==> config.mk <==
export PLATFORM = ihp-sg13g2
export DESIGN_NAME = io_map_sequencer_flat
export DESIGN_NICKNAME = d
export VERILOG_FILES = /design/src/rtl/io_map_pkg.sv /design/src/rtl/io_map_sequencer_if.sv /design/src/rtl/io_map_wb_master.sv /design/src/rtl/io_map_sequencer.sv /design/src/flat_wrapper.sv
export SDC_FILE = /design/constraint.sdc
export NUM_CORES = 1
export LEC_CHECK = 0
export BUFFER_PORTS_ARGS = -buffer_cell sg13g2_buf_2
export CORE_UTILIZATION = 35
export DETAILED_ROUTE_END_ITERATION = 6
export SYNTH_ARGS = -nofsm -noshare
export SYNTH_HDL_FRONTEND = slang
export SYNTH_SLANG_ARGS = --single-unit
==> constraint.sdc <==
create_clock -name clk -period 3.4 [get_ports clk]
set_clock_uncertainty 0.2 [all_clocks]
set_input_delay 0.17 -clock clk [delete_from_list [all_inputs] [get_ports clk]]
set_output_delay 0.17 -clock clk [all_outputs]
set_load 0.01 [all_outputs]
==> src/rtl/io_map_pkg.sv <==
// Shared constants, encodings and helpers for the io_mapper scan sequencer.
package io_map_pkg;

  // Drive words written to the mapper for each scan step, plus the release word.
  localparam logic [31:0] DRV_STEP0   = 32'h0000_0000;
  localparam logic [31:0] DRV_STEP1   = 32'h0000_0005;
  localparam logic [31:0] DRV_STEP2   = 32'h0000_0004;
  localparam logic [31:0] DRV_STEP3   = 32'h0000_000A;
  localparam logic [31:0] DRV_RELEASE = 32'h0000_0000;

  // Per-line classification codes.
  localparam logic [1:0] CLS_LOW  = 2'b00;
  localparam logic [1:0] CLS_TOG  = 2'b01;
  localparam logic [1:0] CLS_NONE = 2'b10;
  localparam logic [1:0] CLS_HIGH = 2'b11;

  // Host register map.
  localparam logic [3:0] HREG_CSR   = 4'h0;
  localparam logic [3:0] HREG_RES01 = 4'h2;
  localparam logic [3:0] HREG_RES23 = 4'h3;

  // Mapper register map.
  localparam logic [3:0] MADDR_DRIVE = 4'h0;
  localparam logic [3:0] MADDR_ARM   = 4'h8;

  typedef enum logic [3:0] {
    ST_IDLE    = 4'd0,
    ST_DRIVE   = 4'd1,
    ST_SETTLE  = 4'd2,
    ST_ARM     = 4'd3,
    ST_WAIT    = 4'd4,
    ST_READ    = 4'd5,
    ST_NEXT    = 4'd6,
    ST_RELEASE = 4'd7,
    ST_DONE    = 4'd8
  } seq_state_e;

  function automatic logic [31:0] drive_word(input logic [1:0] step);
    case (step)
      2'd0:    return DRV_STEP0;
      2'd1:    return DRV_STEP1;
      2'd2:    return DRV_STEP2;
      2'd3:    return DRV_STEP3;
      default: return DRV_RELEASE;
    endcase
  endfunction

  // A line that never went low is high; one that never went high is low.
  function automatic logic [1:0] classify(input logic [15:0] hi, input logic [15:0] lo);
    if (lo == 16'h0000) begin
      return CLS_HIGH;
    end else if (hi == 16'h0000) begin
      return CLS_LOW;
    end else begin
      return CLS_TOG;
    end
  endfunction

endpackage

==> src/rtl/io_map_sequencer_if.sv <==
// Simple Wishbone-style single-transaction bus used for both host and mapper ports.
interface io_map_sequencer_if;
  logic [3:0]  addr;
  logic [31:0] wdata;
  logic [31:0] rdata;
  logic        we;
  logic        cyc;
  logic        ack;

  modport master (output addr, output wdata, output we, output cyc, input rdata, input ack);
  modport slave  (input addr, input wdata, input we, input cyc, output rdata, output ack);
endinterface

==> src/rtl/io_map_wb_master.sv <==
// Single-transaction bus master toward the mapper. Holds the request stable
// until ack and leaves the bus idle for at least one cycle between transactions.
module io_map_wb_master
  import io_map_pkg::*;
(
  input  logic                      clk,
  input  logic                      rst,
  input  logic                      req,
  input  logic [3:0]                addr,
  input  logic                      we,
  input  logic [31:0]               wdata,
  output logic                      done,
  output logic [31:0]               rdata,
  io_map_sequencer_if.master        m
);

  logic        cyc_q,   cyc_d;
  logic        we_q,    we_d;
  logic [3:0]  addr_q,  addr_d;
  logic [31:0] wdata_q, wdata_d;
  logic        done_q,  done_d;
  logic [31:0] rdata_q, rdata_d;

  assign m.cyc   = cyc_q;
  assign m.we    = we_q;
  assign m.addr  = addr_q;
  assign m.wdata = wdata_q;
  assign done    = done_q;
  assign rdata   = rdata_q;

  // Launch a request when idle (not in the done cycle), finish on ack.
  always_comb begin
    cyc_d   = cyc_q;
    we_d    = we_q;
    addr_d  = addr_q;
    wdata_d = wdata_q;
    rdata_d = rdata_q;
    done_d  = 1'b0;
    if (cyc_q) begin
      if (m.ack) begin
        cyc_d   = 1'b0;
        done_d  = 1'b1;
        rdata_d = m.rdata;
      end else begin
        cyc_d   = 1'b1;
      end
    end else if (req && !done_q) begin
      cyc_d   = 1'b1;
      we_d    = we;
      addr_d  = addr;
      wdata_d = wdata;
    end else begin
      cyc_d   = 1'b0;
    end
  end

  // Bus-side state registers.
  always_ff @(posedge clk or posedge rst) begin
    if (rst) begin
      cyc_q   <= 1'b0;
      we_q    <= 1'b0;
      addr_q  <= 4'h0;
      wdata_q <= 32'h0;
      done_q  <= 1'b0;
      rdata_q <= 32'h0;
    end else begin
      cyc_q   <= cyc_d;
      we_q    <= we_d;
      addr_q  <= addr_d;
      wdata_q <= wdata_d;
      done_q  <= done_d;
      rdata_q <= rdata_d;
    end
  end

endmodule

==> src/rtl/io_map_sequencer.sv <==
// Scan controller: drives the io_mapper through four drive steps, reads the
// hi/lo counters for each line and exposes a 64-bit class map to the host.
module io_map_sequencer
  import io_map_pkg::*;
#(
  parameter int SETTLE_CYCLES = 64,
  parameter int WINDOW_CYCLES = 600000
) (
  input  logic               clk,
  input  logic               rst,
  io_map_sequencer_if.slave  wb,
  io_map_sequencer_if.master m
);

  localparam logic [19:0] SETTLE_LOAD = 20'(SETTLE_CYCLES - 1);
  localparam logic [19:0] WINDOW_LOAD = 20'(WINDOW_CYCLES - 1);

  seq_state_e  state_q, state_d;
  logic [1:0]  step_q,  step_d;
  logic [2:0]  idx_q,   idx_d;
  logic [19:0] cnt_q,   cnt_d;
  logic        busy_q,  busy_d;
  logic        done_q,  done_d;
  logic        abort_q, abort_d;
  logic [63:0] res_q,   res_d;
  logic        wb_ack_q,   wb_ack_d;
  logic [31:0] wb_rdata_q, wb_rdata_d;

  logic        host_acc_s, start_s, abort_s;
  logic [31:0] rd_mux_s;
  logic        mreq_s, mwe_s, mdone_s;
  logic [3:0]  maddr_s;
  logic [31:0] mwdata_s, mrdata_s;
  logic        unused_wdata_s;

  assign wb.ack   = wb_ack_q;
  assign wb.rdata = wb_rdata_q;

  assign host_acc_s     = wb.cyc & ~wb_ack_q;
  assign start_s        = host_acc_s & wb.we & (wb.addr == HREG_CSR) & wb.wdata[0] & ~busy_q;
  assign abort_s        = host_acc_s & wb.we & (wb.addr == HREG_CSR) & wb.wdata[1] & busy_q;
  assign unused_wdata_s = ^wb.wdata[31:2];

  io_map_wb_master u_master (
    .clk   (clk),
    .rst   (rst),
    .req   (mreq_s),
    .addr  (maddr_s),
    .we    (mwe_s),
    .wdata (mwdata_s),
    .done  (mdone_s),
    .rdata (mrdata_s),
    .m     (m)
  );

  // Select the host register being read.
  always_comb begin
    case (wb.addr)
      HREG_CSR:   rd_mux_s = {28'h0, step_q, done_q, busy_q};
      HREG_RES01: rd_mux_s = res_q[31:0];
      HREG_RES23: rd_mux_s = res_q[63:32];
      default:    rd_mux_s = 32'h0;
    endcase
  end

  // Host ack and read data; data is zero outside a read ack.
  always_comb begin
    wb_ack_d = host_acc_s;
    if (host_acc_s && !wb.we) begin
      wb_rdata_d = rd_mux_s;
    end else begin
      wb_rdata_d = 32'h0;
    end
  end

  // Mapper request issued by each bus-owning state.
  always_comb begin
    mreq_s   = 1'b0;
    maddr_s  = MADDR_DRIVE;
    mwe_s    = 1'b0;
    mwdata_s = 32'h0;
    case (state_q)
      ST_DRIVE:   begin mreq_s = 1'b1; mwe_s = 1'b1; mwdata_s = drive_word(step_q); end
      ST_ARM:     begin mreq_s = 1'b1; mwe_s = 1'b1; maddr_s = MADDR_ARM; end
      ST_READ:    begin mreq_s = 1'b1; maddr_s = {1'b0, idx_q}; end
      ST_RELEASE: begin mreq_s = 1'b1; mwe_s = 1'b1; mwdata_s = DRV_RELEASE; end
      default:    begin mreq_s = 1'b0; end
    endcase
  end

  // Scan sequencing; an abort in a bus state waits for the in-flight transaction.
  always_comb begin
    state_d = state_q;
    step_d  = step_q;
    idx_d   = idx_q;
    cnt_d   = cnt_q;
    busy_d  = busy_q;
    done_d  = done_q;
    abort_d = abort_q;
    res_d   = res_q;
    case (state_q)
      ST_IDLE: begin
        if (start_s) begin
          state_d = ST_DRIVE;
          busy_d  = 1'b1;
          done_d  = 1'b0;
          abort_d = 1'b0;
          step_d  = 2'd0;
          idx_d   = 3'd0;
          res_d   = {32{CLS_NONE}};
        end else begin
          state_d = ST_IDLE;
        end
      end
      ST_DRIVE, ST_ARM: begin
        if (mdone_s) begin
          if (abort_q || abort_s) begin
            state_d = ST_RELEASE;
          end else if (state_q == ST_DRIVE) begin
            state_d = ST_SETTLE;
            cnt_d   = SETTLE_LOAD;
          end else begin
            state_d = ST_WAIT;
            cnt_d   = WINDOW_LOAD;
          end
        end else if (abort_s) begin
          abort_d = 1'b1;
        end else begin
          abort_d = abort_q;
        end
      end
      ST_SETTLE, ST_WAIT: begin
        if (abort_s) begin
          state_d = ST_RELEASE;
        end else if (cnt_q == 20'd0) begin
          state_d = (state_q == ST_SETTLE) ? ST_ARM : ST_READ;
          idx_d   = 3'd0;
        end else begin
          cnt_d   = cnt_q - 20'd1;
        end
      end
      ST_READ: begin
        if (mdone_s) begin
          res_d[{step_q, idx_q, 1'b0} +: 2] = classify(mrdata_s[31:16], mrdata_s[15:0]);
          if (abort_q || abort_s) begin
            state_d = ST_RELEASE;
          end else if (idx_q == 3'd7) begin
            state_d = ST_NEXT;
          end else begin
            idx_d   = idx_q + 3'd1;
          end
        end else if (abort_s) begin
          abort_d = 1'b1;
        end else begin
          abort_d = abort_q;
        end
      end
      ST_NEXT: begin
        if (abort_s || step_q == 2'd3) begin
          state_d = ST_RELEASE;
        end else begin
          step_d  = step_q + 2'd1;
          state_d = ST_DRIVE;
        end
      end
      ST_RELEASE: begin
        if (mdone_s) begin
          state_d = ST_DONE;
        end else begin
          state_d = ST_RELEASE;
        end
      end
      ST_DONE: begin
        done_d  = 1'b1;
        busy_d  = 1'b0;
        abort_d = 1'b0;
        state_d = ST_IDLE;
      end
      default: begin
        state_d = ST_IDLE;
      end
    endcase
  end

  // Controller and host-port registers.
  always_ff @(posedge clk or posedge rst) begin
    if (rst) begin
      state_q    <= ST_IDLE;
      step_q     <= 2'd0;
      idx_q      <= 3'd0;
      cnt_q      <= 20'd0;
      busy_q     <= 1'b0;
      done_q     <= 1'b0;
      abort_q    <= 1'b0;
      res_q      <= {32{CLS_NONE}};
      wb_ack_q   <= 1'b0;
      wb_rdata_q <= 32'h0;
    end else begin
      state_q    <= state_d;
      step_q     <= step_d;
      idx_q      <= idx_d;
      cnt_q      <= cnt_d;
      busy_q     <= busy_d;
      done_q     <= done_d;
      abort_q    <= abort_d;
      res_q      <= res_d;
      wb_ack_q   <= wb_ack_d;
      wb_rdata_q <= wb_rdata_d;
    end
  end

endmodule

==> src/flat_wrapper.sv <==
// flat-port wrapper written by rule: the top's interface ports become plain ports
module io_map_sequencer_flat import io_map_pkg::*;
#(
  parameter int SETTLE_CYCLES = 64,
  parameter int WINDOW_CYCLES = 600000
)
  (clk, rst, wb_addr, wb_wdata, wb_we, wb_cyc, wb_rdata, wb_ack, m_addr, m_wdata, m_we, m_cyc, m_rdata, m_ack);
  io_map_sequencer_if wb_i ();
  io_map_sequencer_if m_i ();
  input  logic clk;
  input  logic rst;
  input wire logic [$bits(wb_i.addr)-1:0] wb_addr;
  input wire logic [$bits(wb_i.wdata)-1:0] wb_wdata;
  input wire logic [$bits(wb_i.we)-1:0] wb_we;
  input wire logic [$bits(wb_i.cyc)-1:0] wb_cyc;
  output wire logic [$bits(wb_i.rdata)-1:0] wb_rdata;
  output wire logic [$bits(wb_i.ack)-1:0] wb_ack;
  output wire logic [$bits(m_i.addr)-1:0] m_addr;
  output wire logic [$bits(m_i.wdata)-1:0] m_wdata;
  output wire logic [$bits(m_i.we)-1:0] m_we;
  output wire logic [$bits(m_i.cyc)-1:0] m_cyc;
  input wire logic [$bits(m_i.rdata)-1:0] m_rdata;
  input wire logic [$bits(m_i.ack)-1:0] m_ack;
  assign wb_i.addr = wb_addr;
  assign wb_i.wdata = wb_wdata;
  assign wb_i.we = wb_we;
  assign wb_i.cyc = wb_cyc;
  assign wb_rdata = wb_i.rdata;
  assign wb_ack = wb_i.ack;
  assign m_addr = m_i.addr;
  assign m_wdata = m_i.wdata;
  assign m_we = m_i.we;
  assign m_cyc = m_i.cyc;
  assign m_i.rdata = m_rdata;
  assign m_i.ack = m_ack;
  io_map_sequencer #(.SETTLE_CYCLES(SETTLE_CYCLES), .WINDOW_CYCLES(WINDOW_CYCLES)) u_core (.clk(clk), .rst(rst), .wb(wb_i), .m(m_i));
endmodule
==> ihp-sg13g2_excerpts/config.mk <==
# Some lines of ihp-sg13g2/config.mk
# The design's config.mk overrides what is set with ?=.
export DONT_USE_CELLS += \
sg13g2_lgcp_1 \
sg13g2_sighold \
sg13g2_slgcp_1 \
sg13g2_dfrbp_2
export CORE_MARGIN ?= 17.5
export PLACE_DENSITY ?= 0.65
export MIN_ROUTING_LAYER    ?= Metal2
export MAX_ROUTING_LAYER    ?= Metal5
==> ihp-sg13g2_excerpts/tech.lef <==
# Some lines of ihp-sg13g2/lef/sg13g2_tech.lef
LAYER Metal1
  TYPE ROUTING ;
  DIRECTION HORIZONTAL ;
  PITCH 0.42 ;
  WIDTH 0.16 ;
END Metal1
LAYER Metal2
  TYPE ROUTING ;
  DIRECTION VERTICAL ;
  PITCH 0.48 ;
  WIDTH 0.20 ;
END Metal2
LAYER Metal3
  TYPE ROUTING ;
  DIRECTION HORIZONTAL ;
  PITCH 0.42 ;
  WIDTH 0.20 ;
END Metal3
LAYER Metal4
  TYPE ROUTING ;
  DIRECTION VERTICAL ;
  PITCH 0.48 ;
  WIDTH 0.20 ;
END Metal4
LAYER Metal5
  TYPE ROUTING ;
  DIRECTION HORIZONTAL ;
  PITCH 0.42 ;
  WIDTH 0.20 ;
END Metal5
# Some lines of ihp-sg13g2/lef/sg13g2_stdcell.lef
SITE CoreSite
  CLASS CORE ;
  SIZE 0.48 BY 3.78 ;
END CoreSite
==> ihp-sg13g2_excerpts/setRC.tcl <==
# Some lines of ihp-sg13g2/setRC.tcl
# kohm/um and pF/um, for estimates until the routed wires are extracted.
set_layer_rc -layer Metal2 -resistance 2.53519E-03 -capacitance 1.69121E-04
set_layer_rc -layer Metal3 -resistance 1.54329E-03 -capacitance 1.82832E-04
set_layer_rc -layer Metal4 -resistance 6.31424E-04 -capacitance 1.66454E-04
set_layer_rc -layer Metal5 -resistance 6.84051E-04 -capacitance 8.57431E-05
set_wire_rc -signal -resistance 2.07259E-03 -capacitance 1.73072E-04
set_wire_rc -clock -resistance 2.48603E-03 -capacitance 1.44812E-04
==> ihp-sg13g2_excerpts/cells.lib <==
/* An excerpt, not the whole library; the values are those that the flow read. It holds, for a
   selection of cell families, the type with the most instances after synthesis of the first run. It
   also covers part of the worst setup path after layout of the first run. Delay tables are given
   for some arcs of that path, cut to the rows and columns near its slews and loads. Other cells,
   attributes and tables are omitted. */
/* ihp-sg13g2/lib/sg13g2_stdcell_typ_1p20V_25C.lib */
library (sg13g2_stdcell_typ_1p20V_25C) {
  delay_model : table_lookup;
  capacitive_load_unit (1,pf);
  leakage_power_unit : "1pW";
  time_unit : "1ns";
  voltage_unit : "1V";
  nom_temperature : 25;
  nom_voltage : 1.2;
  operating_conditions (sg13g2_stdcell_typ_1p20V_25C) {
    process : 1;
    temperature : 25;
    voltage : 1.2;
  }
  lu_table_template (TIMING_DELAY_7x7ds1) {
    variable_1 : input_net_transition;
    variable_2 : total_output_net_capacitance;
  }
  cell (sg13g2_buf_1) {
    area : 7.2576;
    cell_leakage_power : 110.317;
    pin (X) {
      direction : "output";
      function : "A";
    }
    pin (A) {
      direction : "input";
      capacitance : 0.00226339;
      rise_capacitance : 0.00229273;
      fall_capacitance : 0.00223405;
    }
  }
  cell (sg13g2_buf_2) {
    area : 9.072;
    pin (X) {
      direction : "output";
      function : "A";
      timing () {
        related_pin : "A";
        timing_sense : positive_unate;
        timing_type : combinational;
        cell_fall (TIMING_DELAY_7x7ds1) {
          index_1 ("0.0186, 0.0966, 0.174");
          index_2 ("0.001, 0.0468, 0.078");
          values ( \
            "0.0610477, 0.122568, 0.157706", \
            "0.0973287, 0.160149, 0.195372", \
            "0.121182, 0.185907, 0.221283" \
          );
        }
      }
    }
    pin (A) {
      direction : "input";
      capacitance : 0.00261926;
      rise_capacitance : 0.002663;
      fall_capacitance : 0.00257552;
    }
  }
  cell (sg13g2_dfrbpq_1) {
    area : 48.9888;
    cell_leakage_power : 510.516;
    pin (Q) {
      direction : "output";
      function : "IQ";
    }
    pin (CLK) {
      direction : "input";
      capacitance : 0.00276968;
      rise_capacitance : 0.00296935;
      fall_capacitance : 0.00253673;
    }
    pin (D) {
      direction : "input";
      capacitance : 0.00141962;
      rise_capacitance : 0.00140953;
      fall_capacitance : 0.00142972;
    }
    pin (RESET_B) {
      direction : "input";
      capacitance : 0.00508666;
      rise_capacitance : 0.00509659;
      fall_capacitance : 0.00507838;
    }
    ff (IQ,IQN) {
      clear : "RESET_B'";
      clocked_on : "CLK";
      next_state : "D";
    }
  }
  cell (sg13g2_nand3_1) {
    area : 9.072;
    pin (Y) {
      direction : "output";
      function : "!(A*B*C)";
      timing () {
        related_pin : "C";
        timing_sense : negative_unate;
        timing_type : combinational;
        cell_fall (TIMING_DELAY_7x7ds1) {
          index_1 ("0.0966, 0.174, 0.3294");
          index_2 ("0.001, 0.0234");
          values ( \
            "0.0828929, 0.223763", \
            "0.099889, 0.250183", \
            "0.123249, 0.295429" \
          );
        }
      }
    }
    pin (A) {
      direction : "input";
      capacitance : 0.00287977;
      rise_capacitance : 0.00291574;
      fall_capacitance : 0.0028438;
    }
    pin (B) {
      direction : "input";
      capacitance : 0.00300949;
      rise_capacitance : 0.00311491;
      fall_capacitance : 0.00290407;
    }
    pin (C) {
      direction : "input";
      capacitance : 0.00297917;
      rise_capacitance : 0.00310025;
      fall_capacitance : 0.00285809;
    }
  }
  cell (sg13g2_nor2_1) {
    area : 7.2576;
    cell_leakage_power : 82.9235;
    pin (Y) {
      direction : "output";
      function : "!(A+B)";
    }
    pin (A) {
      direction : "input";
      capacitance : 0.00304068;
      rise_capacitance : 0.00301218;
      fall_capacitance : 0.00306918;
    }
    pin (B) {
      direction : "input";
      capacitance : 0.00291906;
      rise_capacitance : 0.00299277;
      fall_capacitance : 0.00284534;
    }
  }
  cell (sg13g2_nor4_2) {
    area : 21.7728;
    pin (Y) {
      direction : "output";
      function : "!(A+B+C+D)";
      timing () {
        related_pin : "C";
        timing_sense : negative_unate;
        timing_type : combinational;
        cell_rise (TIMING_DELAY_7x7ds1) {
          index_1 ("0.0186, 0.0966");
          index_2 ("0.001, 0.0468, 0.078");
          values ( \
            "0.0914896, 0.366506, 0.550948", \
            "0.115165, 0.392629, 0.577629" \
          );
        }
      }
    }
    pin (A) {
      direction : "input";
      capacitance : 0.00575888;
      rise_capacitance : 0.00569235;
      fall_capacitance : 0.0058254;
    }
    pin (B) {
      direction : "input";
      capacitance : 0.00571716;
      rise_capacitance : 0.00569981;
      fall_capacitance : 0.0057345;
    }
    pin (C) {
      direction : "input";
      capacitance : 0.00567206;
      rise_capacitance : 0.00570015;
      fall_capacitance : 0.00564397;
    }
    pin (D) {
      direction : "input";
      capacitance : 0.00553397;
      rise_capacitance : 0.00571868;
      fall_capacitance : 0.00534926;
    }
  }
  cell (sg13g2_o21ai_1) {
    area : 9.072;
    cell_leakage_power : 126.64;
    pin (Y) {
      direction : "output";
      function : "!((A1+A2)*B1)";
      timing () {
        related_pin : "A2";
        timing_sense : negative_unate;
        timing_type : combinational;
        cell_rise (TIMING_DELAY_7x7ds1) {
          index_1 ("0.174, 0.3294");
          index_2 ("0.001, 0.0234");
          values ( \
            "0.108542, 0.286795", \
            "0.138326, 0.351492" \
          );
        }
      }
    }
    pin (A1) {
      direction : "input";
      capacitance : 0.00337155;
      rise_capacitance : 0.00346418;
      fall_capacitance : 0.00327892;
    }
    pin (A2) {
      direction : "input";
      capacitance : 0.0033406;
      rise_capacitance : 0.00352754;
      fall_capacitance : 0.00315366;
    }
    pin (B1) {
      direction : "input";
      capacitance : 0.00320963;
      rise_capacitance : 0.00329962;
      fall_capacitance : 0.00311964;
    }
  }
}
======== Word-level counts from Yosys, hierarchy flattened ========
Cells that the tools add are included.
storage, ports and cells
  bits in registers ....................... 200
  output and inout port bits .............. 71
  input bits .............................. 73
  word-level logic and storage cells ...... 148
operators by class
  equality and inequality tests ........... 28
  muxes and demuxes ....................... 56
  add/sub/neg operators ................... 4
  bitwise operators ....................... 10
  shift operators ......................... 2
  reductions and logical operators ........ 32
operators with widths
  kind                    number
  $mux 64                 2
  $pmux 32 s4             1
  $pmux 64 s2             1
  $mux 20                 5
  $pmux 32 s3             1
  $bwmux 64               1
  $mux 32                 2
  $shift 2x8->64 const A  1
  $shiftx 2x8->64         1
  $pmux 20 s2             1
  $logic_not 16->1        2
  $mux 4                  8
  $mux 3                  9
  $pmux 4 s6              1
  $logic_not 20->1        1
  $sub 20x1->20 const B   1
  $ne 2x2->1 const B      9
  $eq 4x2->1 const B      4
  $eq 4x3->1 const B      4
  $mux 1                  13
  $mux 2                  5
  $pmux 3 s3              1
  $logic_not 4->1         2
  $neg 6->8               1
  29 further kinds        55

======== Depth between registers and ports, before layout ========
Gate-level depths: netlist of the first run.
  depth in word-level cells ............... 10
  depth in mapped cells ................... 10
  mapped depth without buffers ............ 6

======== Cells and area by module ========
A second synthesis of the first run with hierarchy kept.
unflattened totals
  cells, all modules ...................... 903
  area, all modules ....................... 16989.1 um^2
by module, submodules not included
  module            seq. area each (um^2)  instances  area an instance (um^2)  cells an instance
  io_map_sequencer  6319.6                 1          12090.3                  749
  io_map_wb_master  3478.2                 1          4898.9                   154

======== Worst setup path after synthesis of the first run ========
No wires, ideal clock.
  path kind ............................... input port to flip-flop
  from .................................... input wb_addr[2]
  to ...................................... register u_core.res_q[28]
  library setup time ...................... 0.132 ns
  path slack .............................. 1.757 ns
  arrival ................................. 1.311 ns
  path buffers ............................ 3
  required time ........................... 3.068 ns
  stages .................................. 9
  cells stage by stage .................... nor4_2 > and4_1 > buf_2 > mux2_2 > nand2b_1 > buf_4 > or3_1 > buf_1 > o21ai_1
on the way
  word-level cells in the longest chain between the ends .. 6
ends and longest elaborated chain
  element                     RTL line                 RTL
  from (decl)                 flat_wrapper.sv:12       input wire logic [$bits(wb_i.addr)-1:0] wb_addr;
  $logic_not 4->1             io_map_sequencer.sv:40   assign start_s = host_acc_s & wb.we & (wb.addr == HREG_CSR) & wb.wdata[0] & ~busy_q;
  $and 1x1->1 (3 in a row)    io_map_sequencer.sv:40
  $ne 2x1->1 (no line)        n/a
  $reduce_and 3->1 (no line)  n/a
  to (signal assigned)        io_map_sequencer.sv:195  res_q <= {32{CLS_NONE}};
  to (signal assigned)        io_map_sequencer.sv:206  res_q <= res_d;
  to (decl)                   io_map_sequencer.sv:25   logic [63:0] res_q, res_d;
Every way passes these cells.
A chain may end at the register's enable or synchronous reset.

======== Worst setup path in the final report of the first run ========
  from .................................... input wb_addr[0]
  to ...................................... register u_core.res_q[33]
Same word-level chain as after synthesis.

======== Use of the excerpt's cells after synthesis of the first run ========
cells by type
  cell                           number  area (um^2)
  dfrbpq_1                       171     8377.1
  o21ai_1                        138     1251.9
  nor2_1                         75      544.3
  buf_1                          73      529.8
  nand3_1                        15      136.1
  buf_2                          14      127.0
  nor4_2                         2       43.5
  types not in the excerpt (29)  374     4072.1
  all cells                      862     15081.9

======== Slew, load and delay along the final worst setup path of the first run ========
Extracted parasitics: loads include the wires, and delays are computed at the effective capacitance, not at the whole load.
start of the path
  path kind ............................... input port to flip-flop
  arrival at the input port ............... 0.1700 ns
arcs
  cell           arc      edges         wire delay to the input (ns)  slew at the input (ns)  fanout  load (pF)  cell delay (ns)  output arrival (ns)
  dlygate4sd3_1  A to X   fall to fall  0.0000                        0.0001                  1       0.0035     0.3573           0.5274
  buf_2          A to X   fall to fall  0.0000                        0.0383                  4       0.0194     0.0949           0.6223
  nor4_2         C to Y   fall to rise  0.0002                        0.0419                  5       0.0370     0.3144           0.9369
  nand4_1        B to Y   rise to fall  0.0019                        0.3557                  4       0.0223     0.3626           1.3014
  mux2_2         A1 to X  fall to fall  0.0005                        0.3083                  3       0.0242     0.2631           1.5651
  nor2_2         A to Y   fall to rise  0.0002                        0.0758                  5       0.0297     0.1468           1.7121
  nand3_1        C to Y   rise to fall  0.0002                        0.1384                  4       0.0225     0.2319           1.9442
  o21ai_1        A2 to Y  fall to rise  0.0002                        0.2263                  1       0.0055     0.1569           2.1013
end of the path
  arrival ................................. 2.1014 ns
  required time ........................... 3.4143 ns
  path slack .............................. 1.3129 ns

==> key figures, run 1 <==
Global route
  – First-pass GRT wire length: 45200 um
  – Initial antenna violation count: 0
  – Largest net degree at the start of global routing: 17
  – Tot GR Track Use: 0.0652
  – Vias in the first global route: between 6k and 7k
  – Grt total ovfl: 0

Timing
  – Worst Hold Margin: 0.0198 ns
  – Fin Setup TNS: 0 ns
  – RSZ-0062 raised after global routing: no
  – Pins Over Slew Limit: 0
  – Achievable Freq: around 480 MHz
  – Final hold vios: 0
  – Final Critical Period: 2.09 ns
  – Final setup violation count: 0
  – Max-fanout violation count: 1
  – Slew @ Worst Pin: 0.404 ns
  – Slew margin rel.: 0.839
  – Fin crit share: 0.614

Synth
  – Post-synthesis register bit count: 171
  – Area leader, netlist: dfrbpq_1
  – Count of different cell masters after synthesis: 36
  – Syn Inst Count: 862
  – YS warnings: 1
  – Area contributors post-synth: dfrbpq_1 (56%), o21ai_1 (8.3%), mux2_1 (6.6%), nor2_1 (3.6%), buf_1 (3.5%)
  – Dominant synthesized flop cell: dfrbpq_1
  – Syn Std Cell Area: around 15000 um2
  – Sequential area share after synthesis: 0.555
  – Syn_area_per_cell: 17.5 um2
  – Synth top area share: 0.555

Placed design
  – Dpl cells: ~960
  – GPL Wtd Cong: 0.506
  – IO Port Bufs: 85
  – Hpwl dp: 21500 um
  – Placed inst area: 15800 um2

Floorplanning
  – Core Region: 42200 um2
  – Initial core utilization: 0.357
  – Die H: 243 um
  – Die Area: 58800 um2
  – Tap Count: 0
  – Die width: between 200 and 250 um
  – # rows: 54
  – Ports: 144

Final layout
  – Filler Cells Inserted: 2526
  – Most common cell after layout, fill and taps aside: dfrbpq_1
  – Proportion of layout cells with a drive suffix above 1: 0.139
  – Most frequent cells in the layout: dfrbpq_1 (171), o21ai_1 (138), buf_2 (86)
  – Final Non-Filler Cells: 1054
  – Layout Nets: around 1.1k
  – Synth-to-Final Area Change: 19.2%
  – Antenna diodes: 0
  – Design area: 18000 um2
  – Post-layout util: 0.426

Setup path
  – Critical path capture point type: register
  – CP max stage cell: dlygate4sd3_1
  – CP max stage delay: 0.36 ns
  – Worst-path cell chain: dlygate4sd3_1, buf_2, nor4_2, nand4_1, mux2_2, nor2_2, nand3_1, o21ai_1
  – CP Max Fanout: 5
  – Crit path max-delay family: simple AND/OR/NAND/NOR gates
  – Setup crit start kind: primary input
  – CP arrival: 2.10 ns
  – Data required time of the critical path: 3.41 ns
  – CP bufs+invs: 2
  – WS Path Type: in2reg

Power and ir drop
  – Switching share of power: 0.241
  – Power Internal: 5.46 mW
  – Power Dens Cells: 400 nW/um2
  – Clock power frac: 0.286
  – Seq pwr share: 0.503
  – Comb power frac: 0.212
  – Leakage dissipation: 1630 nW
  – Worst ir drop on vdd: 0.00481 V
  – Sw power: 1.74 mW

Status
  – Failing checks: fanout limit
  – Status: finished with violations

Min path
  – Hold Crit Class: in2reg

Drt
  – Drt wl/cell: 27.4 um
  – First-pass detailed-route iteration total: 4
  – Post-route ant nets: 0
  – Post-Route WL: 28900 um
  – Vias: 6477
  – DRC Markers: 0
  – Via density: 6.15
  – DRT iter0 DRCs: 344

Clock network
  – Worst skew pair latency: 0.37 ns
  – Clock Path Buffers: 3
  – Clk sinks: ~170
  – CTS tree: done
  – Clk pin slew, worst setup/hold paths: 0.03 ns
  – Resized Gates After CTS: 0
  – Number of H-tree levels: 5
  – CTS buffer count: 49
  – Clk root buf: buf_8

Flow run
  – Max_cap viols: 0
## timing repair
| action | in CTS | in global routing |
|---|---|---|
| setup buffers | 0 | 0 |
| hold endpoints to repair | 48 | 0 |
| hold buffers | 38 | 0 |
## stage by stage
step | setup WS, ns | power [mW]
2_1_floorplan | 1.34 | 4.80
3_3_place_gp | 1.33 | 5.09
3_5_place_dp | 1.29 | 5.12
4_1_cts | 1.29 | 7.21
5_1_grt | 1.11 | 7.53
6_report | 1.31 | 7.20
## worst min-delay path: stages
cell	delay [ns]
buf_2	0.06
nor4_2	0.08
nand4_1	0.15
o21ai_1	0.08
## power groups by stage
stage / clock network [mW] / logic (mW) / registers (mW)
2_1_floorplan: 0 / 1.23 / 3.57
3_3_place_gp: 0 / 1.45 / 3.64
3_5_place_dp: 0 / 1.48 / 3.64
4_1_cts: 2.07 / 1.52 / 3.62
5_1_grt: 2.17 / 1.69 / 3.66
6_report: 2.06 / 1.52 / 3.62
## cell type report
class | count | area [um2] | share of cell area
clock buffer | 49 | 1500 | 0.0837
clock inverter | 11 | 59.9 | 0.00333
timing repair buffer | 201 | 1960 | 0.109
sequential | 171 | 8380 | 0.466
multi-input combinational | 564 | 5710 | 0.318
tie | 28 | 203 | 0.0113
inverter | 30 | 165 | 0.00918
## flip-flops by register name, summed over array words and instances (netlist names), 3 cells and up
signal                   flops
u_core.cnt_q                20
u_core.idx_q                 3
u_core.res_q                64
u_core.state_q               4
u_core.u_master.m.addr       4
u_core.u_master.m.wdata      3
u_core.u_master.rdata       32
u_core.wb.rdata             32
## Yosys cell counts (2+ instances only)
| cell | instances |
|---|---|
| and3_1 | 4 |
| mux2_1 | 55 |
| and4_1 | 6 |
| and2_1 | 16 |
| nor4_1 | 17 |
| nand3b_1 | 4 |
| buf_1 | 73 |
| mux2_2 | 2 |
| xnor2_1 | 5 |
| nand2b_1 | 29 |
| a221oi_1 | 2 |
| or3_1 | 3 |
| nand4_1 | 7 |
| nor4_2 | 2 |
| nor3_1 | 13 |
| nor2_1 | 75 |
| buf_2 | 14 |
| dfrbpq_1 | 171 |
| a21oi_1 | 34 |
| or2_1 | 5 |
| nor2b_1 | 25 |
| a21oi_2 | 3 |
| a22oi_1 | 33 |
| o21ai_1 | 138 |
| buf_8 | 4 |
| nand2_1 | 57 |
| buf_4 | 5 |
| a21o_1 | 9 |
| inv_1 | 30 |
| nand3_1 | 15 |
## kinds of logic after synthesis
logic type / share of synthesized area
buffers and inverters: 0.0654
other: 0.000481
multiplexers: 0.0688
AO/OA/AOI/OAI: 0.140
flip-flops: 0.555
AND/OR/NAND/NOR: 0.164
XOR/XNOR: 0.00577
## metal layers
layer   wire, um  share of wire  track usage
Metal4       533          0.018     0.000223
Metal3     12200           0.42        0.101
Metal5         0              0            0
Metal2     16200           0.56        0.166
## worst paths after layout
| path | endpoint | start | cells after the start | slack [ns] |
|---|---|---|---|---|
| setup / recovery | u_core.res_q[33]$_DFFE_PP1P_ | wb_addr[0] | 8 | 1.31 |
| hold / removal | u_core.abort_q$_DFFE_PP0P_ | wb_addr[3] | 4 | 0.02 |
| setup reg to reg | u_core.res_q[44]$_DFFE_PP0P_ | u_core.u_master.rdata[11]$_DFFE_PP0P_ | 6 | 1.32 |
| hold reg to reg | u_core.res_q[57]$_DFFE_PP1P_ | u_core.res_q[57]$_DFFE_PP1P_ | 2 | 0.08 |
| max in group asynchronous | u_core.u_master.rdata[16]$_DFFE_PP0P_ | rst | 7 | 1.84 |
| min in group asynchronous | u_core.wb.ack$_DFF_PP0_ | rst | 3 | 0.23 |
(Power assumes the default switching activity.)
==> run 2, diff against run 1 <==
--- a/config.mk
+++ b/config.mk
@@ -5,6 +5,7 @@
 export SDC_FILE = /design/constraint.sdc
 export NUM_CORES = 1
 export LEC_CHECK = 0
+export ABC_AREA = 1
 export BUFFER_PORTS_ARGS = -buffer_cell sg13g2_buf_2
 export CORE_UTILIZATION = 35
 export DETAILED_ROUTE_END_ITERATION = 6
==> constraint.sdc (replaced) <==
create_clock -name clk -period 2.1 [get_ports clk]
set_clock_uncertainty 0.2 [all_clocks]
set_input_delay 0.105 -clock clk [delete_from_list [all_inputs] [get_ports clk]]
set_output_delay 0.105 -clock clk [all_outputs]
set_load 0.01 [all_outputs]
==> run 2 against run 1 <==
  * The run still ends with fanout limit unresolved
  * Routed wire length increased by 3.7%
  * Critical path depth grew 3
  * Die area increased by 1.1%
  * Sequential share of layout area down 2.2 points
  * Worst setup slack got worse by 1.2 ns
  * Flip-flop and latch count unchanged
  * Core utilization increased by 1.8 points
  * Critical endpoint is now u_core.abort_q$_DFFE_PP0P_
  * Highest routed layer unchanged
==> key figures, run 2 <==
Status
  – Status: finished with violations
  – Failing checks: fanout limit

Clock network
  – CTS buffer count: 49
  – Clk pin slew, worst setup/hold paths: roughly 0.030 ns
  – Clk sinks: 171
  – Clk root buf: buf_8
  – Number of H-tree levels: 5
  – Worst skew pair latency: roughly 0.38 ns
  – Clock Path Buffers: 3
  – CTS tree: done

Setup path
  – CP arrival: 1.99 ns
  – Setup crit start kind: primary input
  – R2R cell count: 10
  – WS Path Type: in2reg
  – Critical path capture point type: register
  – Data required time of the critical path: about 2.1 ns
  – CP Max Fanout: 3

Floorplanning
  – Die H: 244 um
  – Initial core utilization: 0.359
  – Tap Count: 0
  – Die width: 244 um
  – Core Region: 42500 um2
  – Ports: 144
  – # rows: 54
  – Die Area: 59500 um2

Min path
  – Hold Crit Class: in2reg
  – Hold Path Stages: 3

Synth
  – Area contributors post-synth: dfrbpq_1 (55%), nand2_1 (5.7%), nor2_1 (5.1%), inv_1 (4.6%), nand2_2 (4.6%)
  – Area leader, netlist: dfrbpq_1
  – Syn Std Cell Area: 15300 um2
  – Most frequent cells after synthesis: dfrbpq_1 (171), inv_1 (128), nand2_1 (121), nor2_1 (108), o21ai_1 (76)
  – Syn Inst Count: 966
  – YS warnings: 1
  – Sequential area share after synthesis: 0.548
  – Count of different cell masters after synthesis: 30
  – Most numerous cell in the Yosys netlist: dfrbpq_1
  – Post-synthesis register bit count: ~170
  – Syn_area_per_cell: 15.8 um2
  – Synth top area share: 0.548
  – Dominant synthesized flop cell: dfrbpq_1

Flow run
  – Max_cap viols: 0

Placed design
  – IO Port Bufs: 85
  – Hpwl dp: 22200 um
  – GPL Wtd Cong: 0.548
  – Dpl cells: roughly 1.1k

Timing
  – Final Critical Period: 1.95 ns
  – Final setup violation count: 0
  – Worst Hold Margin: 0.0855 ns
  – Max-fanout violation count: 1
  – RSZ-0062 raised after global routing: yes
  – Final hold vios: 0
  – Pins Over Slew Limit: 0
  – Achievable Freq: ~510 MHz
  – Slew margin rel.: 0.878
  – Fin crit share: 0.928
  – Fin Setup TNS: 0 ns
  – Slew @ Worst Pin: 0.306 ns

Power and ir drop
  – Worst ir drop on vdd: between 0.01 and 0.015 V
  – Power Internal: between 9 and 10 mW
  – Comb power frac: 0.252
  – Sw power: between 3 and 4 mW
  – Leakage dissipation: 1600 nW
  – Seq pwr share: 0.481
  – Switching share of power: 0.267
  – Power Dens Cells: roughly 660 nW/um2
  – Clock power frac: 0.266

Drt
  – Drt wl/cell: 24.6 um
  – DRC Markers: 0
  – Detail Route Metal4 WL: between 800 and 900 um
  – Vias: 6964
  – Post-route ant nets: 0
  – First-pass detailed-route iteration total: 4
  – Via density: 5.71
  – Metal3 wire length: 13200 um
  – Post-Route WL: 30000 um
  – DRT iter0 DRCs: 310
  – Metal2 wire length: 16000 um

Final layout
  – Max FFs per register: 64
  – Synth-to-Final Area Change: 23.5%
  – Area of the multi-input gates: between 5000 and 6000 um2
  – Filler Cells Inserted: 2508
  – Most common cell after layout, fill and taps aside: dfrbpq_1
  – Proportion of layout cells with a drive suffix above 1: 0.182
  – FF/Latch Area: between 8000 and 9000 um2
  – Antenna diodes: 0
  – Most frequent cells in the layout: dfrbpq_1 (171), inv_1 (138), nand2_1 (121)
  – Layout Nets: between 1k and 1.5k
  – Biggest register: u_core.res_q
  – Final Non-Filler Cells: about 1.2k

Global route
  – Vias in the first global route: 7299
  – Tot GR Track Use: 0.0678
  – First-pass GRT wire length: 47200 um
  – Initial antenna violation count: 0
  – Grt total ovfl: 0
  – Largest net degree at the start of global routing: 17
run 2: changes by cell type in the layout (fill, tap and decap cells not counted), moves of 17 or more:
cell	before	now
inv_1	40	138
o21ai_1	138	76
nor2b_1	25	8
nand2b_1	29	4
mux2_1	55	32
nand2_1	57	121
nor2_1	75	107
nand2_2	0	64
a21oi_1	34	52
nand3_1	15	34
run 2: cell families (layout without fill, tap and decap cells):
logic type,Yosys count,after routing,synth area share
other,1,28,0.000475
XOR/XNOR,3,3,0.00285
buffers and inverters,195,421,0.0827
multiplexers,32,32,0.0380
AND/OR/NAND/NOR,402,402,0.226
AO/OA/AOI/OAI,162,162,0.101
flip-flops,171,171,0.548
run 2: worst max-delay path: stages:
cell and delay (ns):
dlygate4sd3_1 0.36, buf_2 0.09, nor4_2 0.16, inv_1 0.08, nor2_2 0.06, nand3_1 0.13, inv_1 0.08, dlygate4sd3_1 0.39
nand3_1 0.07, dlygate4sd3_1 0.39, a21oi_1 0.07
run 2: repair_timing:
action,4_1_cts,5_1_grt
endpoints found under the hold margin,57,0
endpoints found under the setup margin,0,11
setup buffers,0,1
hold buffers,50,0
gates resized for setup,0,3
run 2: final cells by class:
type / instances / share of cell area
multi-input combinational: 599 / 0.299
sequential: 171 / 0.444
tie: 28 / 0.0108
inverter: 130 / 0.0378
clock buffer: 49 / 0.0797
timing repair buffer: 231 / 0.125
clock inverter: 11 / 0.00317
run 2: metal layers:
layer	vias to the layer above	track usage	share of wire
Metal3	106	0.110	0.44
Metal2	3120	0.166	0.53
Metal1	3738	-	-
Metal4	0	0.000586	0.027
Metal5	-	0	0
run 2: through the flow:
stage	setup slack, ns	power (mW)	instance area [um2]	utilization
final	0.152	12.5	18900	0.444
after global routing	-0.00184	13.1	18900	0.444
after CTS	0.00118	12.5	18800	0.443
after detailed placement	0.102	9.08	16500	0.387
after global placement	0.112	9.02	16500	0.387
after floorplan	0.108	8.29	15500	-
run 2: power groups by stage:
stage | sequential [mW] | combinational, mW | clock (mW)
final | 6.01 | 3.15 | 3.32
after global routing | 6.08 | 3.54 | 3.53
after CTS | 6.01 | 3.14 | 3.37
after detailed placement | 6.04 | 3.04 | 0
after global placement | 6.03 | 2.99 | 0
after floorplan | 5.94 | 2.35 | 0
run 2: final timing paths:
kind | start | endpoint | slack, ns
hold reg to reg | u_core.wb.ack$_DFF_PP0_ | u_core.wb.ack$_DFF_PP0_ | 0.09
min in group asynchronous | rst | u_core.u_master.rdata[4]$_DFFE_PP0P_ | 0.18
hold / removal | m_rdata[1] | u_core.u_master.rdata[1]$_DFFE_PP0P_ | 0.09
setup / recovery | wb_addr[3] | u_core.abort_q$_DFFE_PP0P_ | 0.15
max in group asynchronous | rst | u_core.u_master.rdata[27]$_DFFE_PP0P_ | 0.86
setup reg to reg | u_core.state_q[2]$_DFFE_PP0P_ | u_core.res_q[25]$_DFFE_PP1P_ | 0.15
